This design was run with a modified .lib file in place of the original IHP SG13G2 PDK's. Gate delays, capacitances and power were changed (see the excerpt below), so these are not the results of the original IHP SG13G2. The PDK's .lef, .gds and wire RC files are unchanged.

==> src/rtl/serial_pkg.sv <==
// Shared definitions for the serial transmitter and its matching receiver.
`default_nettype none

package serial_pkg;

  typedef enum logic [1:0] {
    IDLE  = 2'd0,
    START = 2'd1,
    DATA  = 2'd2,
    STOP  = 2'd3
  } tx_state_t;

  localparam logic START_BIT  = 1'b0;
  localparam logic STOP_BIT   = 1'b1;
  localparam logic IDLE_LEVEL = 1'b1;

  // Counter width for a modulus n; never narrower than one bit.
  function automatic int cnt_width(input int n);
    return (n > 1) ? $clog2(n) : 1;
  endfunction

endpackage

`default_nettype wire

==> src/rtl/serial_tx_4bits_bit_timer.sv <==
// Bit-period timer: bit_end is high in the last clock cycle of each bit period.
`default_nettype none

module bit_timer
  import serial_pkg::*;
#(
  parameter int CLKS_PER_BIT = 4
) (
  input  logic clk,
  input  logic reset,
  input  logic clear,
  output logic bit_end
);

  localparam int CW = cnt_width(CLKS_PER_BIT);
  localparam logic [CW-1:0] LAST = CW'(CLKS_PER_BIT - 1);

  logic [CW-1:0] cnt_q;
  logic [CW-1:0] cnt_d;

  assign bit_end = (cnt_q == LAST);

  always_comb begin
    cnt_d = cnt_q + 1'b1;
    if (clear || bit_end) begin
      cnt_d = '0;
    end
  end

  always_ff @(posedge clk or posedge reset) begin
    if (reset) begin
      cnt_q <= '0;
    end else begin
      cnt_q <= cnt_d;
    end
  end

endmodule

`default_nettype wire

==> src/rtl/serial_tx_4bits.sv <==
// Parallel-in serial-out frame transmitter: start bit, WIDTH data bits LSB first, stop bit.
`default_nettype none

module serial_tx_4bits
  import serial_pkg::*;
#(
  parameter int WIDTH        = 4,
  parameter int CLKS_PER_BIT = 4
) (
  input  logic             clk,
  input  logic             reset,
  input  logic             load,
  input  logic [WIDTH-1:0] d,
  output logic             ready,
  output logic             busy,
  output logic             tx,
  output logic             done
);

  localparam int IW = cnt_width(WIDTH);
  localparam logic [IW-1:0] LAST_IDX = IW'(WIDTH - 1);

  tx_state_t        state_q, state_d;
  logic [WIDTH-1:0] shift_q, shift_d;
  logic [IW-1:0]    idx_q, idx_d;
  logic             tx_q, tx_d;
  logic             ready_q, ready_d;
  logic             busy_q, busy_d;
  logic             done_q, done_d;
  logic             bit_end;
  logic             timer_clear;

  // Timer is held at zero while idle so the start bit gets a full period from acceptance.
  assign timer_clear = (state_q == IDLE);

  bit_timer #(
    .CLKS_PER_BIT(CLKS_PER_BIT)
  ) u_bit_timer (
    .clk    (clk),
    .reset  (reset),
    .clear  (timer_clear),
    .bit_end(bit_end)
  );

  always_comb begin
    state_d = state_q;
    shift_d = shift_q;
    idx_d   = idx_q;
    done_d  = 1'b0;

    case (state_q)
      IDLE: begin
        if (load) begin
          state_d = START;
          shift_d = d;
          idx_d   = '0;
        end
      end
      START: begin
        if (bit_end) state_d = DATA;
      end
      DATA: begin
        if (bit_end) begin
          shift_d = shift_q >> 1;
          if (idx_q == LAST_IDX) begin
            idx_d   = '0;
            state_d = STOP;
          end else begin
            idx_d = idx_q + 1'b1;
          end
        end
      end
      STOP: begin
        if (bit_end) begin
          state_d = IDLE;
          done_d  = 1'b1;
        end
      end
      default: state_d = IDLE;
    endcase

    // Outputs are registered from the next state so they change on the same edge as the state.
    case (state_d)
      START:   tx_d = START_BIT;
      DATA:    tx_d = shift_d[0];
      STOP:    tx_d = STOP_BIT;
      default: tx_d = IDLE_LEVEL;
    endcase
    ready_d = (state_d == IDLE);
    busy_d  = ~ready_d;
  end

  always_ff @(posedge clk or posedge reset) begin
    if (reset) begin
      state_q <= IDLE;
      shift_q <= '0;
      idx_q   <= '0;
      tx_q    <= IDLE_LEVEL;
      ready_q <= 1'b1;
      busy_q  <= 1'b0;
      done_q  <= 1'b0;
    end else begin
      state_q <= state_d;
      shift_q <= shift_d;
      idx_q   <= idx_d;
      tx_q    <= tx_d;
      ready_q <= ready_d;
      busy_q  <= busy_d;
      done_q  <= done_d;
    end
  end

  assign tx    = tx_q;
  assign ready = ready_q;
  assign busy  = busy_q;
  assign done  = done_q;

endmodule

`default_nettype wire

==> config.mk <==
export PLATFORM = ihp-sg13g2
export DESIGN_NAME = serial_tx_4bits
export DESIGN_NICKNAME = d
export VERILOG_FILES = /design/src/rtl/serial_pkg.sv /design/src/rtl/serial_tx_4bits_bit_timer.sv /design/src/rtl/serial_tx_4bits.sv
export SDC_FILE = /design/constraint.sdc
export NUM_CORES = 1
export LEC_CHECK = 0
export BUFFER_PORTS_ARGS = -buffer_cell sg13g2_buf_2
export CAP_MARGIN = 20
export CELL_PAD_IN_SITES_DETAIL_PLACEMENT = 1
export CELL_PAD_IN_SITES_GLOBAL_PLACEMENT = 1
export CORE_AREA = 20 20 83 86
export CTS_CLUSTER_DIAMETER = 30
export DETAILED_ROUTE_END_ITERATION = 10
export DIE_AREA = 0 0 103 106
export GPL_TIMING_DRIVEN = 0
export LIB_FILES = /design/modified/sg13g2_stdcell_typ_1p20V_25C.lib
export PLACE_DENSITY = 0.54
export SETUP_SLACK_MARGIN = 0.05
export SLEW_MARGIN = 20
export SYNTH_ARGS = -nofsm -noshare
export SYNTH_HDL_FRONTEND = slang
export SYNTH_SLANG_ARGS = --single-unit
==> constraint.sdc <==
create_clock -name clk -period 1.7 [get_ports clk]
set_clock_uncertainty 0.1 [all_clocks]
set_input_delay 0.085 -clock clk [delete_from_list [all_inputs] [get_ports clk]]
set_output_delay 0.085 -clock clk [all_outputs]
set_load 0.05 [all_outputs]
==> ihp-sg13g2_excerpts/config.mk <==
# From ihp-sg13g2/config.mk (excerpt)
# A value set with ?= is a default, which the design's own settings replace.
export DONT_USE_CELLS += \
sg13g2_lgcp_1 \
sg13g2_sighold \
sg13g2_slgcp_1 \
sg13g2_dfrbp_2
export IO_PLACER_V ?= Metal2
export IO_PLACER_H ?= Metal3
export MIN_ROUTING_LAYER    ?= Metal2
export MAX_ROUTING_LAYER    ?= Metal5
==> ihp-sg13g2_excerpts/tech.lef <==
# From ihp-sg13g2/lef/sg13g2_tech.lef (excerpt)
LAYER Metal2
  TYPE ROUTING ;
  DIRECTION VERTICAL ;
  PITCH 0.48 ;
  WIDTH 0.20 ;
END Metal2
LAYER Metal3
  TYPE ROUTING ;
  DIRECTION HORIZONTAL ;
  PITCH 0.42 ;
  WIDTH 0.20 ;
END Metal3
LAYER Metal4
  TYPE ROUTING ;
  DIRECTION VERTICAL ;
  PITCH 0.48 ;
  WIDTH 0.20 ;
END Metal4
LAYER Metal5
  TYPE ROUTING ;
  DIRECTION HORIZONTAL ;
  PITCH 0.42 ;
  WIDTH 0.20 ;
END Metal5
# From ihp-sg13g2/lef/sg13g2_stdcell.lef (excerpt)
SITE CoreSite
  CLASS CORE ;
  SIZE 0.48 BY 3.78 ;
END CoreSite
==> ihp-sg13g2_excerpts/setRC.tcl <==
# From ihp-sg13g2/setRC.tcl (excerpt)
# Resistance in kohm and capacitance in pF, per um of wire. Final timing uses extracted values instead.
set_layer_rc -layer Metal2 -resistance 2.53519E-03 -capacitance 1.69121E-04
set_layer_rc -layer Metal3 -resistance 1.54329E-03 -capacitance 1.82832E-04
set_layer_rc -layer Metal4 -resistance 6.31424E-04 -capacitance 1.66454E-04
set_layer_rc -layer Metal5 -resistance 6.84051E-04 -capacitance 8.57431E-05
set_wire_rc -signal -resistance 2.07259E-03 -capacitance 1.73072E-04
set_wire_rc -clock -resistance 2.48603E-03 -capacitance 1.44812E-04
==> ihp-sg13g2_excerpts/modified/cells.lib <==
/* modified .lib (not the original values) */
/* An excerpt, not the whole library; the values are the modified ones that the flow read. Cells:
   for some kinds of gate, the type with the most total area after synthesis of run 1. It also
   covers part of the worst setup path after synthesis of run 1. Some of that path's arcs have their
   delay table, with only the index points near the path's slews and loads. Further tables are
   examples, with their first few index points only. Other cells, attributes and tables are omitted.
   */
/* /design/modified/sg13g2_stdcell_typ_1p20V_25C.lib (modified) */
library (sg13g2_stdcell_typ_1p20V_25C) {
  delay_model : table_lookup;
  capacitive_load_unit (1,pf);
  leakage_power_unit : "1pW";
  time_unit : "1ns";
  voltage_unit : "1V";
  nom_voltage : 1.2;
  power_lut_template (POWER_7x7ds1) {
    variable_1 : input_transition_time;
    variable_2 : total_output_net_capacitance;
  }
  lu_table_template (TIMING_DELAY_7x7ds1) {
    variable_1 : input_net_transition;
    variable_2 : total_output_net_capacitance;
  }
  power_lut_template (passive_POWER_7x1ds1) {
    variable_1 : input_transition_time;
  }
  cell (sg13g2_a22oi_1) {
    area : 10.8486;
    cell_leakage_power : 181.913;
    pin (Y) {
      direction : "output";
      function : "!((A1*A2)+(B1*B2))";
      timing () {
        related_pin : "A1";
        timing_sense : negative_unate;
        timing_type : combinational;
        cell_rise (TIMING_DELAY_7x7ds1) {
          index_1 ("0.0186, 0.0966");
          index_2 ("0.001, 0.0234");
          values ( \
            "0.0648904, 0.22266", \
            "0.0984336, 0.262627" \
          );
        }
      }
    }
    pin (A1) {
      direction : "input";
      capacitance : 0.00282429;
      rise_capacitance : 0.00280332;
      fall_capacitance : 0.00284525;
    }
    pin (A2) {
      direction : "input";
      capacitance : 0.00281708;
      rise_capacitance : 0.00286382;
      fall_capacitance : 0.00277034;
    }
    pin (B1) {
      direction : "input";
      capacitance : 0.00276446;
      rise_capacitance : 0.0028893;
      fall_capacitance : 0.00263964;
    }
    pin (B2) {
      direction : "input";
      capacitance : 0.002744;
      rise_capacitance : 0.0028017;
      fall_capacitance : 0.00268632;
    }
  }
  cell (sg13g2_and2_1) {
    area : 9.072;
    cell_leakage_power : 331.64;
    pin (X) {
      direction : "output";
      function : "(A*B)";
      timing () {
        related_pin : "A";
        timing_sense : positive_unate;
        timing_type : combinational;
        cell_rise (TIMING_DELAY_7x7ds1) {
          index_1 ("0.0186, 0.0966, 0.174");
          index_2 ("0.001, 0.0234");
          values ( \
            "0.0590048, 0.120223", \
            "0.0876536, 0.149738", \
            "0.106454, 0.169274" \
          );
        }
      }
    }
    pin (A) {
      direction : "input";
      capacitance : 0.00241543;
      rise_capacitance : 0.00241715;
      fall_capacitance : 0.0024137;
    }
    pin (B) {
      direction : "input";
      capacitance : 0.00240931;
      rise_capacitance : 0.00246002;
      fall_capacitance : 0.0023586;
    }
  }
  cell (sg13g2_buf_1) {
    area : 7.2576;
    cell_leakage_power : 208.499;
    pin (X) {
      direction : "output";
      function : "A";
      timing () {
        related_pin : "A";
        timing_sense : positive_unate;
        timing_type : combinational;
        cell_rise (TIMING_DELAY_7x7ds1) {
          index_1 ("0.0186, 0.0966");
          index_2 ("0.001, 0.0234");
          values ( \
            "0.05318, 0.123387", \
            "0.0887825, 0.159674" \
          );
        }
      }
    }
    pin (A) {
      direction : "input";
      capacitance : 0.00178808;
      rise_capacitance : 0.00181126;
      fall_capacitance : 0.0017649;
    }
  }
  cell (sg13g2_dfrbpq_1) {
    area : 48.9888;
    cell_leakage_power : 878.088;
    pin (Q) {
      direction : "output";
      function : "IQ";
      timing () {
        related_pin : "CLK";
        timing_sense : non_unate;
        timing_type : rising_edge;
        cell_rise (TIMING_DELAY_7x7ds1) {
          index_1 ("0.0186, 0.0966");
          index_2 ("0.001, 0.0234");
          values ( \
            "0.246973, 0.350058", \
            "0.306335, 0.410329" \
          );
        }
      }
    }
    pin (CLK) {
      direction : "input";
      capacitance : 0.00254811;
      rise_capacitance : 0.0027318;
      fall_capacitance : 0.00233379;
      internal_power () {
        rise_power (passive_POWER_7x1ds1) {
          index_1 ("0.0186, 0.0966");
          values ( \
            "0.0160179, 0.0154577" \
          );
        }
      }
    }
    pin (D) {
      direction : "input";
      capacitance : 0.00130605;
      rise_capacitance : 0.00129677;
      fall_capacitance : 0.00131534;
    }
    pin (RESET_B) {
      direction : "input";
      capacitance : 0.00467973;
      rise_capacitance : 0.00468886;
      fall_capacitance : 0.00467211;
    }
    ff (IQ,IQN) {
      clear : "RESET_B'";
      clocked_on : "CLK";
      next_state : "D";
    }
  }
  cell (sg13g2_inv_1) {
    area : 5.4432;
    cell_leakage_power : 139.867;
    pin (Y) {
      direction : "output";
      function : "!(A)";
      timing () {
        related_pin : "A";
        timing_sense : negative_unate;
        timing_type : combinational;
        cell_rise (TIMING_DELAY_7x7ds1) {
          index_1 ("0.0186, 0.0966");
          index_2 ("0.001, 0.0234, 0.039");
          values ( \
            "0.0191252, 0.0789541, 0.119167", \
            "0.0370451, 0.118462, 0.160278" \
          );
        }
      }
    }
    pin (A) {
      direction : "input";
      capacitance : 0.00306817;
      rise_capacitance : 0.00312354;
      fall_capacitance : 0.00301281;
    }
  }
  cell (sg13g2_mux2_2) {
    area : 19.9584;
    cell_leakage_power : 661.885;
    pin (X) {
      direction : "output";
      function : "(!S*A0)+(S*A1)";
      timing () {
        related_pin : "A0";
        timing_sense : positive_unate;
        timing_type : combinational;
        cell_fall (TIMING_DELAY_7x7ds1) {
          index_1 ("0.0186, 0.0966");
          index_2 ("0.001, 0.0468, 0.078");
          values ( \
            "0.193618, 0.339268, 0.403867", \
            "0.248478, 0.394507, 0.459769" \
          );
        }
      }
    }
    pin (A0) {
      direction : "input";
      capacitance : 0.0026612;
      rise_capacitance : 0.00269909;
      fall_capacitance : 0.0026233;
    }
    pin (A1) {
      direction : "input";
      capacitance : 0.00276026;
      rise_capacitance : 0.00279828;
      fall_capacitance : 0.00272223;
    }
    pin (S) {
      direction : "input";
      capacitance : 0.00484049;
      rise_capacitance : 0.00488506;
      fall_capacitance : 0.00479592;
    }
  }
  cell (sg13g2_nand2_1) {
    area : 7.2576;
    cell_leakage_power : 114.556;
    pin (Y) {
      direction : "output";
      function : "!(A*B)";
      internal_power () {
        related_pin : "B";
        rise_power (POWER_7x7ds1) {
          index_1 ("0.0186, 0.0966");
          index_2 ("0.001, 0.0234");
          values ( \
            "0.00163043, 0.00175375", \
            "0.00150292, 0.00163996" \
          );
        }
      }
    }
    pin (A) {
      direction : "input";
      capacitance : 0.00271277;
      rise_capacitance : 0.00275198;
      fall_capacitance : 0.00267357;
    }
    pin (B) {
      direction : "input";
      capacitance : 0.00279943;
      rise_capacitance : 0.00291027;
      fall_capacitance : 0.00268859;
    }
  }
  cell (sg13g2_nand3_1) {
    area : 9.072;
    pin (Y) {
      direction : "output";
      function : "!(A*B*C)";
      timing () {
        related_pin : "B";
        timing_sense : negative_unate;
        timing_type : combinational;
        cell_fall (TIMING_DELAY_7x7ds1) {
          index_1 ("0.0966, 0.174, 0.3294");
          index_2 ("0.001, 0.0234, 0.039");
          values ( \
            "0.114193, 0.321214, 0.45581", \
            "0.138869, 0.36664, 0.503587", \
            "0.17214, 0.444279, 0.591859" \
          );
        }
      }
    }
    pin (A) {
      direction : "input";
      capacitance : 0.00270698;
      rise_capacitance : 0.0027408;
      fall_capacitance : 0.00267317;
    }
    pin (B) {
      direction : "input";
      capacitance : 0.00282892;
      rise_capacitance : 0.00292802;
      fall_capacitance : 0.00272983;
    }
    pin (C) {
      direction : "input";
      capacitance : 0.00280042;
      rise_capacitance : 0.00291423;
      fall_capacitance : 0.0026866;
    }
  }
  cell (sg13g2_nor2_1) {
    area : 7.2576;
    cell_leakage_power : 166.676;
    pin (Y) {
      direction : "output";
      function : "!(A+B)";
      internal_power () {
        related_pin : "B";
        rise_power (POWER_7x7ds1) {
          index_1 ("0.0186, 0.0966");
          index_2 ("0.001, 0.0234, 0.039");
          values ( \
            "0.00176056, 0.00208986, 0.00209184", \
            "0.00169482, 0.00189022, 0.00191822" \
          );
        }
      }
    }
    pin (A) {
      direction : "input";
      capacitance : 0.00255417;
      rise_capacitance : 0.00253023;
      fall_capacitance : 0.00257811;
    }
    pin (B) {
      direction : "input";
      capacitance : 0.00245201;
      rise_capacitance : 0.00251393;
      fall_capacitance : 0.00239009;
    }
  }
  cell (sg13g2_nor2_2) {
    area : 10.8864;
    pin (Y) {
      direction : "output";
      function : "!(A+B)";
      timing () {
        related_pin : "B";
        timing_sense : negative_unate;
        timing_type : combinational;
        cell_rise (TIMING_DELAY_7x7ds1) {
          index_1 ("0.0186, 0.0966, 0.174");
          index_2 ("0.001, 0.0234");
          values ( \
            "0.027023, 0.086406", \
            "0.0448789, 0.115921", \
            "0.054067, 0.140603" \
          );
        }
      }
    }
    pin (A) {
      direction : "input";
      capacitance : 0.00487479;
      rise_capacitance : 0.00483638;
      fall_capacitance : 0.00491319;
    }
    pin (B) {
      direction : "input";
      capacitance : 0.00470763;
      rise_capacitance : 0.00483094;
      fall_capacitance : 0.00458431;
    }
  }
  cell (sg13g2_o21ai_1) {
    area : 9.072;
    cell_leakage_power : 164.632;
    pin (Y) {
      direction : "output";
      function : "!((A1+A2)*B1)";
      timing () {
        related_pin : "A1";
        timing_sense : negative_unate;
        timing_type : combinational;
        cell_rise (TIMING_DELAY_7x7ds1) {
          index_1 ("0.0186, 0.0966");
          index_2 ("0.001, 0.0234");
          values ( \
            "0.0828835, 0.277297", \
            "0.118232, 0.31748" \
          );
        }
      }
    }
    pin (A1) {
      direction : "input";
      capacitance : 0.00350641;
      rise_capacitance : 0.00360275;
      fall_capacitance : 0.00341008;
    }
    pin (A2) {
      direction : "input";
      capacitance : 0.00347422;
      rise_capacitance : 0.00366864;
      fall_capacitance : 0.00327981;
    }
    pin (B1) {
      direction : "input";
      capacitance : 0.00333802;
      rise_capacitance : 0.0034316;
      fall_capacitance : 0.00324443;
    }
  }
  cell (sg13g2_xor2_1) {
    area : 14.5152;
    cell_leakage_power : 308.644;
    pin (X) {
      direction : "output";
      function : "(A^B)";
      timing () {
        related_pin : "A";
        timing_sense : non_unate;
        timing_type : combinational;
        cell_rise (TIMING_DELAY_7x7ds1) {
          index_1 ("0.0186, 0.0966, 0.174");
          index_2 ("0.001, 0.0234, 0.039");
          values ( \
            "0.0510918, 0.16588, 0.244499", \
            "0.0759855, 0.194677, 0.273551", \
            "0.0912195, 0.218918, 0.298453" \
          );
        }
      }
    }
    pin (A) {
      direction : "input";
      capacitance : 0.00700923;
      rise_capacitance : 0.00709265;
      fall_capacitance : 0.00692579;
    }
    pin (B) {
      direction : "input";
      capacitance : 0.00626544;
      rise_capacitance : 0.00636446;
      fall_capacitance : 0.00616643;
    }
  }
}
(results with the modified .lib)
# Cells and area after synthesis of run 1, for the excerpt's cell types
[synth_cell_usage]
columns = ["cell", "n", "total_area_um2"]
rows = [
  ["dfrbpq_1", 14, 685.8],
  ["nand2_1", 8, 58.1],
  ["nor2_1", 6, 43.5],
  ["mux2_2", 2, 39.9],
  ["inv_1", 7, 38.1],
  ["a22oi_1", 3, 32.5],
  ["xor2_1", 2, 29.0],
  ["nand3_1", 2, 18.1],
  ["nor2_2", 1, 10.9],
  ["and2_1", 1, 9.1],
  ["o21ai_1", 1, 9.1],
  ["buf_1", 1, 7.3],
  ["other types (5)", 6, 68.9],
  ["all cells", 54, 1050.4],
]

# Cell delays on the worst setup path before layout of run 1
# Ideal clock, no wire load.
[synth_path_start]
path_type = "reg-to-reg"
launch_clock_arrival_ns = 0.0000
[synth_path_arcs]
columns = ["cell", "pins", "edges", "input_transition_ns", "load_cap_pF", "arc_delay_ns", "out_arrival_ns"]
rows = [
  ["dfrbpq_1", "CLK to Q", "rise to rise", 0.0000, 0.0180, 0.3109, 0.3109],
  ["nand3_1", "B to Y", "rise to fall", 0.1302, 0.0095, 0.2071, 0.5180],
  ["nor2_2", "B to Y", "fall to rise", 0.1610, 0.0188, 0.1192, 0.6372],
  ["mux2_1", "S to X", "rise to fall", 0.1012, 0.0026, 0.2938, 0.9310],
  ["mux2_2", "A0 to X", "fall to fall", 0.0572, 0.0047, 0.2327, 1.1636],
  ["o21ai_1", "A1 to Y", "fall to rise", 0.0654, 0.0013, 0.1067, 1.2703],
]
[synth_path_end]
arrival_ns = 1.2703
t_required_ns = 1.3897
setup_slack_ns = 0.1194

(results with the modified .lib)
==> impl_metrics.tcl, run 1 <==
set metrics [dict create \
    crit_cells 5 \
    ff2ff_setup_slack_ps 150 \
    first_pass_iters 2 \
    pre_cts_slack_ps -93.62 \
    tns_ps 0 \
    fin_nets 86 \
    clk_latency_ps 180 \
    cp_slowest_stage_delay_ps 340 \
    synth_fp_nets 61 \
    final.min_clock_period_ps 1552 \
    synth_seq_cells 14 \
    cts_buffer_depth 2 \
    design_area_um2 1248 \
    ys_types 17 \
    synthFlopType "dfrbpq_1" \
    grt_antenna_before_repair 0 \
    ir_drop_uv 5349 \
    synth_warnings 1 \
    drc 0 \
    slowest_stage "dfrbpq_2" \
    grt_pass1_vias 421 \
    crit_path_start_kind "flip-flop" \
    die_area_um2 10920 \
    worstSetupEndpointType "flip-flop" \
    grt_max_degree 9 \
    ys_seq_area_share_pct 65.29 \
    port_buffers 10 \
    htreeDepth 1 \
    critPathTopFamily "multiplexers" \
    critical_path_buf_inv_count 0 \
    vias 408 \
    whs_path_depth 3 \
    gp_congestion 0.4767 \
    fmax_mhz 644.4 \
    setup_slack_ps 148.0 \
    start_util_pct 27.84 \
    hold_end "shift_q[3]$_DFFE_PP0P_" \
    yosys.cell_count.top_type "dfrbpq_1" \
    viasPerCell 5.299 \
    synth_top_area_share_pct 65.29 \
    rr_worst_depth 5 \
    fp.coreArea_um2 3774 \
    layout-drive-gt1-share_pct 25.97 \
    finalHoldViolations 0 \
    root_buffer "buf_2" \
    finalSetupViolations 0 \
    routed_wl_um 1734 \
    diodes 0 \
    drv_fanout 0 \
    dpl.cell_count 66 \
    track_usage_pct 2.341 \
    avgSynthCellArea_um2 19.45 \
    worst-setup-path-type "reg2reg" \
    cts_sinks 14 \
    die_w_um 103 \
    arrival_ps 1430 \
    slew_violations 0 \
    worst-path-max-fanout 3 \
    p_leak_nw 366.1 \
    r2r_start "u_bit_timer.cnt_q[1]$_DFF_PP0_" \
    cts_tree "built" \
    period_share_pct 91.29 \
    hp-class "in2reg" \
    syn_inst 54 \
    critPathRequiredTime_ps 1570 \
    dp_hpwl_um 1275 \
    synth_area_leaders "dfrbpq_1, nand2_1, nor2_1" \
    area_delta_synth_final_pct 18.83 \
    layout.cells.non_filler 77 \
    holdBufCountCts 0 \
    cp_cell_sequence "nand3_1 > nor2_2 > mux2_1 > mux2_2 > o21ai_1" \
    status "finished clean" \
    clkTransAtPathRegs_ps 80 \
    taps 0 \
    min_from "d[3]" \
    r2r_end "tx$_DFF_PP1_" \
    ant_nets 0 \
    wl_per_cell_um 22.52 \
    die_y_um 106 \
    drv_cap 0 \
    yosys-top-cells-count "dfrbpq_1, nand2_1, inv_1, nor2_1, a22oi_1" \
    slew_headroom_pct 90.59 \
    synth_area_um2 1051 \
    cellPowerDensity_nw_per_um2 1159 \
    dpl_cell_area_um2 1156 \
    power_mw 1.446 \
    rows 16 \
    grt_first_pass_wirelength_um 2736 \
    rsz0062_at_grt "false" \
    overflow 0 \
    cts_buffers 3 \
    synth.largest_area_cell "dfrbpq_1" \
    io_pins 11 \
    drt_iter0_markers 39 \
    worst-slew-pin-transition_ps 235.8 \
]
## metrics by stage
| step | hold WS [ps] | utilization [%] |
|---|---|---|
| finish | 16.60 | 33.08 |
| global route | 4.014 | 33.08 |
| CTS | 8.076 | 31.87 |
| detailed placement | 224.8 | 30.63 |
| global placement | 222.5 | 30.24 |
| floorplan | 145.6 | - |
## timing repair
action                                  in CTS  in global routing
pin swaps                                    2                  3
endpoints found under the setup margin       2                  1
gates cloned                                 0                  0
gates resized for setup                      3                  1
setup buffers                                2                  7
## registers in the layout, indices dropped and copies added, names as in the netlist
register	cells
done	1
idx_q	2
busy	1
shift_q	4
ready	1
u_bit_timer.cnt_q	2
state_q	2
tx	1
## placed cells by master, fill, tap and decap left out
| cell | netlist | layout |
|---|---|---|
| mux2_2 | 2 | 2 |
| xor2_1 | 2 | 2 |
| buf_2 | 0 | 13 |
| xnor2_1 | 1 | 1 |
| a21oi_1 | 1 | 1 |
| nor2_2 | 1 | 1 |
| nand2_1 | 8 | 8 |
| o21ai_1 | 1 | 1 |
| and2_1 | 1 | 1 |
| nand3_1 | 2 | 2 |
| buf_1 | 1 | 11 |
| dfrbpq_1 | 14 | 10 |
| nor3_1 | 2 | 2 |
| dfrbpq_2 | 0 | 4 |
| nor2_1 | 6 | 6 |
| mux2_1 | 1 | 1 |
| a22oi_1 | 3 | 3 |
| nand2b_1 | 1 | 1 |
| inv_1 | 7 | 7 |
## worst register-to-register path, stage delays in order, from the launching register on
cell and delay, ps:
dfrbpq_2 340, nand3_1 180, nor2_2 80, mux2_1 280
mux2_2 240, o21ai_1 120
## area by class of cell
type / count / area, um^2
clock buffers: 3 / 27.22
fillers: 279 / 2526
inverters: 7 / 38.10
multi-input cells: 32 / 319.3
flip-flops and latches: 14 / 693.1
repair buffers: 21 / 170.6
## cell families (layout without fill, tap and decap cells)
family / after synthesis / count (layout) / share of synthesized area (%)
buf+inv: 8 / 31 / 4.318
simple gates: 21 / 21 / 15.89
compound gates: 5 / 5 / 4.826
flops: 14 / 14 / 65.29
mux: 3 / 3 / 5.527
xor+xnor: 3 / 3 / 4.146
## how the worst max path moves through the flow
stage | from | endpoint | slack (ps)
after detailed placement | u_bit_timer.cnt_q[0]$_DFF_PP0_ | tx$_DFF_PP1_ | -90
after global placement | u_bit_timer.cnt_q[0]$_DFF_PP0_ | tx$_DFF_PP1_ | -40
after floorplan | u_bit_timer.cnt_q[0]$_DFF_PP0_ | tx$_DFF_PP1_ | 120
after CTS | u_bit_timer.cnt_q[1]$_DFF_PP0_ | tx$_DFF_PP1_ | 70
after global routing | u_bit_timer.cnt_q[0]$_DFF_PP0_ | tx$_DFF_PP1_ | 40
final | u_bit_timer.cnt_q[1]$_DFF_PP0_ | tx$_DFF_PP1_ | 150
## metal layers
layer   vias up  wire (um)  global-route usage [%]  part of all wire [%]
Metal1      230          -                       -                     -
Metal2      178        991                   6.207                    57
Metal3        0        743                   3.555                    43
Metal4        0          0                       0                     0
Metal5        -          0                       0                     0
## power by group
part	switching, mW	internal (mW)	total, mW
Combinational	0.185	0.157	0.342
Sequential	0.0516	0.949	1.00
Clock	0.0597	0.0436	0.104
No activity file was read; power rests on OpenSTA's default activity.
==> inputs of run 2 (changes only) <==
Settings changed: CORE_AREA 20 20 83 86 to default, CORE_MARGIN from default to 20, CORE_UTILIZATION from default to 25, DIE_AREA 0 0 103 106 to default, PLACE_DENSITY 0.54 to 0.51.
(results with the modified .lib)
==> run 2 against run 1 <==
  * Final area decreased by 1.2%
  * First-iteration DRC count fell by 62%
  * Critical path depth increased by 1
  * Maximum frequency rose by 0.41%
  * Non-clock buffer count decreased by 2
  * Sequential cell count unchanged
  * Largest power group unchanged
  * Global-route usage hardly changed
==> impl_metrics.tcl, run 2 (synthesized netlist as in run 1, its figures left out) <==
set metrics [dict create \
    tns_ps 0 \
    worstSetupEndpointType "flip-flop" \
    cts_buffer_depth 2 \
    pre_cts_slack_ps -71.09 \
    grt_pass1_vias 423 \
    dp_hpwl_um 1242 \
    taps 0 \
    cp_cell_sequence "nand3_1 > buf_2 > nor2_2 > mux2_1 > mux2_2 > o21ai_1" \
    viasPerCell 5.453 \
    slew_headroom_pct 90.74 \
    p_leak_nw 385.8 \
    track_usage_pct 2.361 \
    internal_power_mw 1.137 \
    critPathTopFamily "multiplexers" \
    setup_slack_ps 154.3 \
    rsz0062_at_grt "true" \
    gp_congestion 0.4773 \
    clk_latency_ps 180 \
    die_w_um 104.8 \
    crit_cells 6 \
    rr_worst_depth 6 \
    grt_max_degree 9 \
    final.min_clock_period_ps 1546 \
    port_buffers 10 \
    combinationalPowerShare_pct 23.4 \
    clkTransAtPathRegs_ps 80 \
    cts_tree "built" \
    area_delta_synth_final_pct 17.44 \
    p_sw_mw 0.2908 \
    status "finished clean" \
    critPathRequiredTime_ps 1570 \
    drt_iter0_markers 15 \
    crit_path_start_kind "flip-flop" \
    ff2ff_setup_slack_ps 150 \
    drv_fanout 0 \
    design_area_um2 1234 \
    n_fill_cell 284 \
    hp-class "in2reg" \
    die_area_um2 10990 \
    worst-slew-pin-transition_ps 232.3 \
    cts_sinks 14 \
    layout_commonest_cell "buf_2" \
    dpl_cell_area_um2 1156 \
    slew_violations 0 \
    root_buffer "buf_2" \
    drv_cap 0 \
    regMostFlops "shift_q" \
    clkPwrFrac_pct 7.3 \
    arrival_ps 1420 \
    routed_wl_um 1745 \
    fmax_mhz 647.0 \
    grt_first_pass_wirelength_um 2685 \
    period_share_pct 90.92 \
    ant_nets 0 \
    fin_util_pct 31.72 \
    io_pins 11 \
    metal2Wirelength_um 969 \
    first_pass_iters 4 \
    overflow 0 \
    largest_reg_flops 4 \
    power_mw 1.428 \
    grt_antenna_before_repair 0 \
    p_seq_share_pct 69.3 \
    htreeDepth 1 \
    vias 409 \
    wl_metal4_um 0 \
    finalSetupViolations 0 \
    ir_drop_uv 4648 \
    r2r_start "u_bit_timer.cnt_q[1]$_DFF_PP0_" \
    critical_path_buf_inv_count 1 \
    worst-setup-path-type "reg2reg" \
    wl_metal3_um 775 \
    finalHoldViolations 0 \
    swShare_pct 20.36 \
    holdBufCountCts 0 \
    drc 0 \
    wl_per_cell_um 23.27 \
    fin_nets 84 \
    layout-drive-gt1-share_pct 26.67 \
    critPathLaunch "u_bit_timer.cnt_q[1]$_DFF_PP0_" \
    endpoint "tx$_DFF_PP1_" \
    cp_slowest_stage_delay_ps 330 \
    cellPowerDensity_nw_per_um2 1158 \
    die_y_um 104.8 \
    worst-path-max-fanout 2 \
    start_util_pct 27.01 \
    r2r_end "tx$_DFF_PP1_" \
    slowest_stage "dfrbpq_2" \
    layout_common_cells "buf_2, dfrbpq_1, nand2_1, buf_1, inv_1" \
    rows 16 \
    fp.coreArea_um2 3890 \
    cts_buffers 3 \
    diodes 0 \
]
[run 2: cell count changes in the layout (fill, tap and decap cells not counted), sizes merged]
cell  before  now
buf       24   22
[run 2: layer usage]
metal | vias up | GRT usage [%] | share of wire, %
Metal1 | 228 | - | -
Metal5 | - | 0 | 0
Metal2 | 181 | 6.055 | 56
Metal4 | 0 | 0 | 0
Metal3 | 0 | 3.701 | 44
[run 2: repair_timing]
| action | CTS | global route |
|---|---|---|
| pin swaps | 2 | 3 |
| setup buffers | 6 | 1 |
| cloned | 0 | 0 |
| endpoints found under the setup margin | 2 | 1 |
| gates resized for setup | 3 | 1 |
[run 2: worst min-delay path, cell delays in order]
cell and delay, ps:
buf_2 60, a22oi_1 90, inv_1 30
[run 2: layout make-up]
type                            instances  area, um^2  area share (%)
Sequential cell                        14       691.3           56.03
Timing Repair Buffer                   19       157.9           12.79
Clock buffer                            3       27.22           2.206
Inverter                                7       38.10           3.088
Multi-Input combinational cell         32       319.3           25.88
[run 2: power groups by stage]
stage	sequential [mW]	combinational, mW	clock (mW)
3_5_place_dp	1.01	0.293	0
3_3_place_gp	1.01	0.290	0
4_1_cts	0.989	0.339	0.112
2_1_floorplan	1.02	0.203	0
5_1_grt	0.999	0.369	0.117
6_report	0.990	0.334	0.104
[run 2: how the worst min path moves through the flow]
stage | from | to | slack [ps] | cells past startpoint
3_5_place_dp | d[3] | shift_q[3]$_DFFE_PP0P_ | 230 | 3
3_3_place_gp | d[3] | shift_q[3]$_DFFE_PP0P_ | 220 | 3
4_1_cts | d[3] | shift_q[3]$_DFFE_PP0P_ | 6 | 3
2_1_floorplan | d[3] | shift_q[3]$_DFFE_PP0P_ | 150 | 2
5_1_grt | d[3] | shift_q[3]$_DFFE_PP0P_ | 30 | 3
6_report | d[3] | shift_q[3]$_DFFE_PP0P_ | 20 | 3
[run 2: through the flow]
stage,hold slack (ps),std cells
finish,21.09,75
global route,26.35,75
CTS,6.317,75
detailed placement,226.2,66
global placement,222.9,64
floorplan,145.6,54
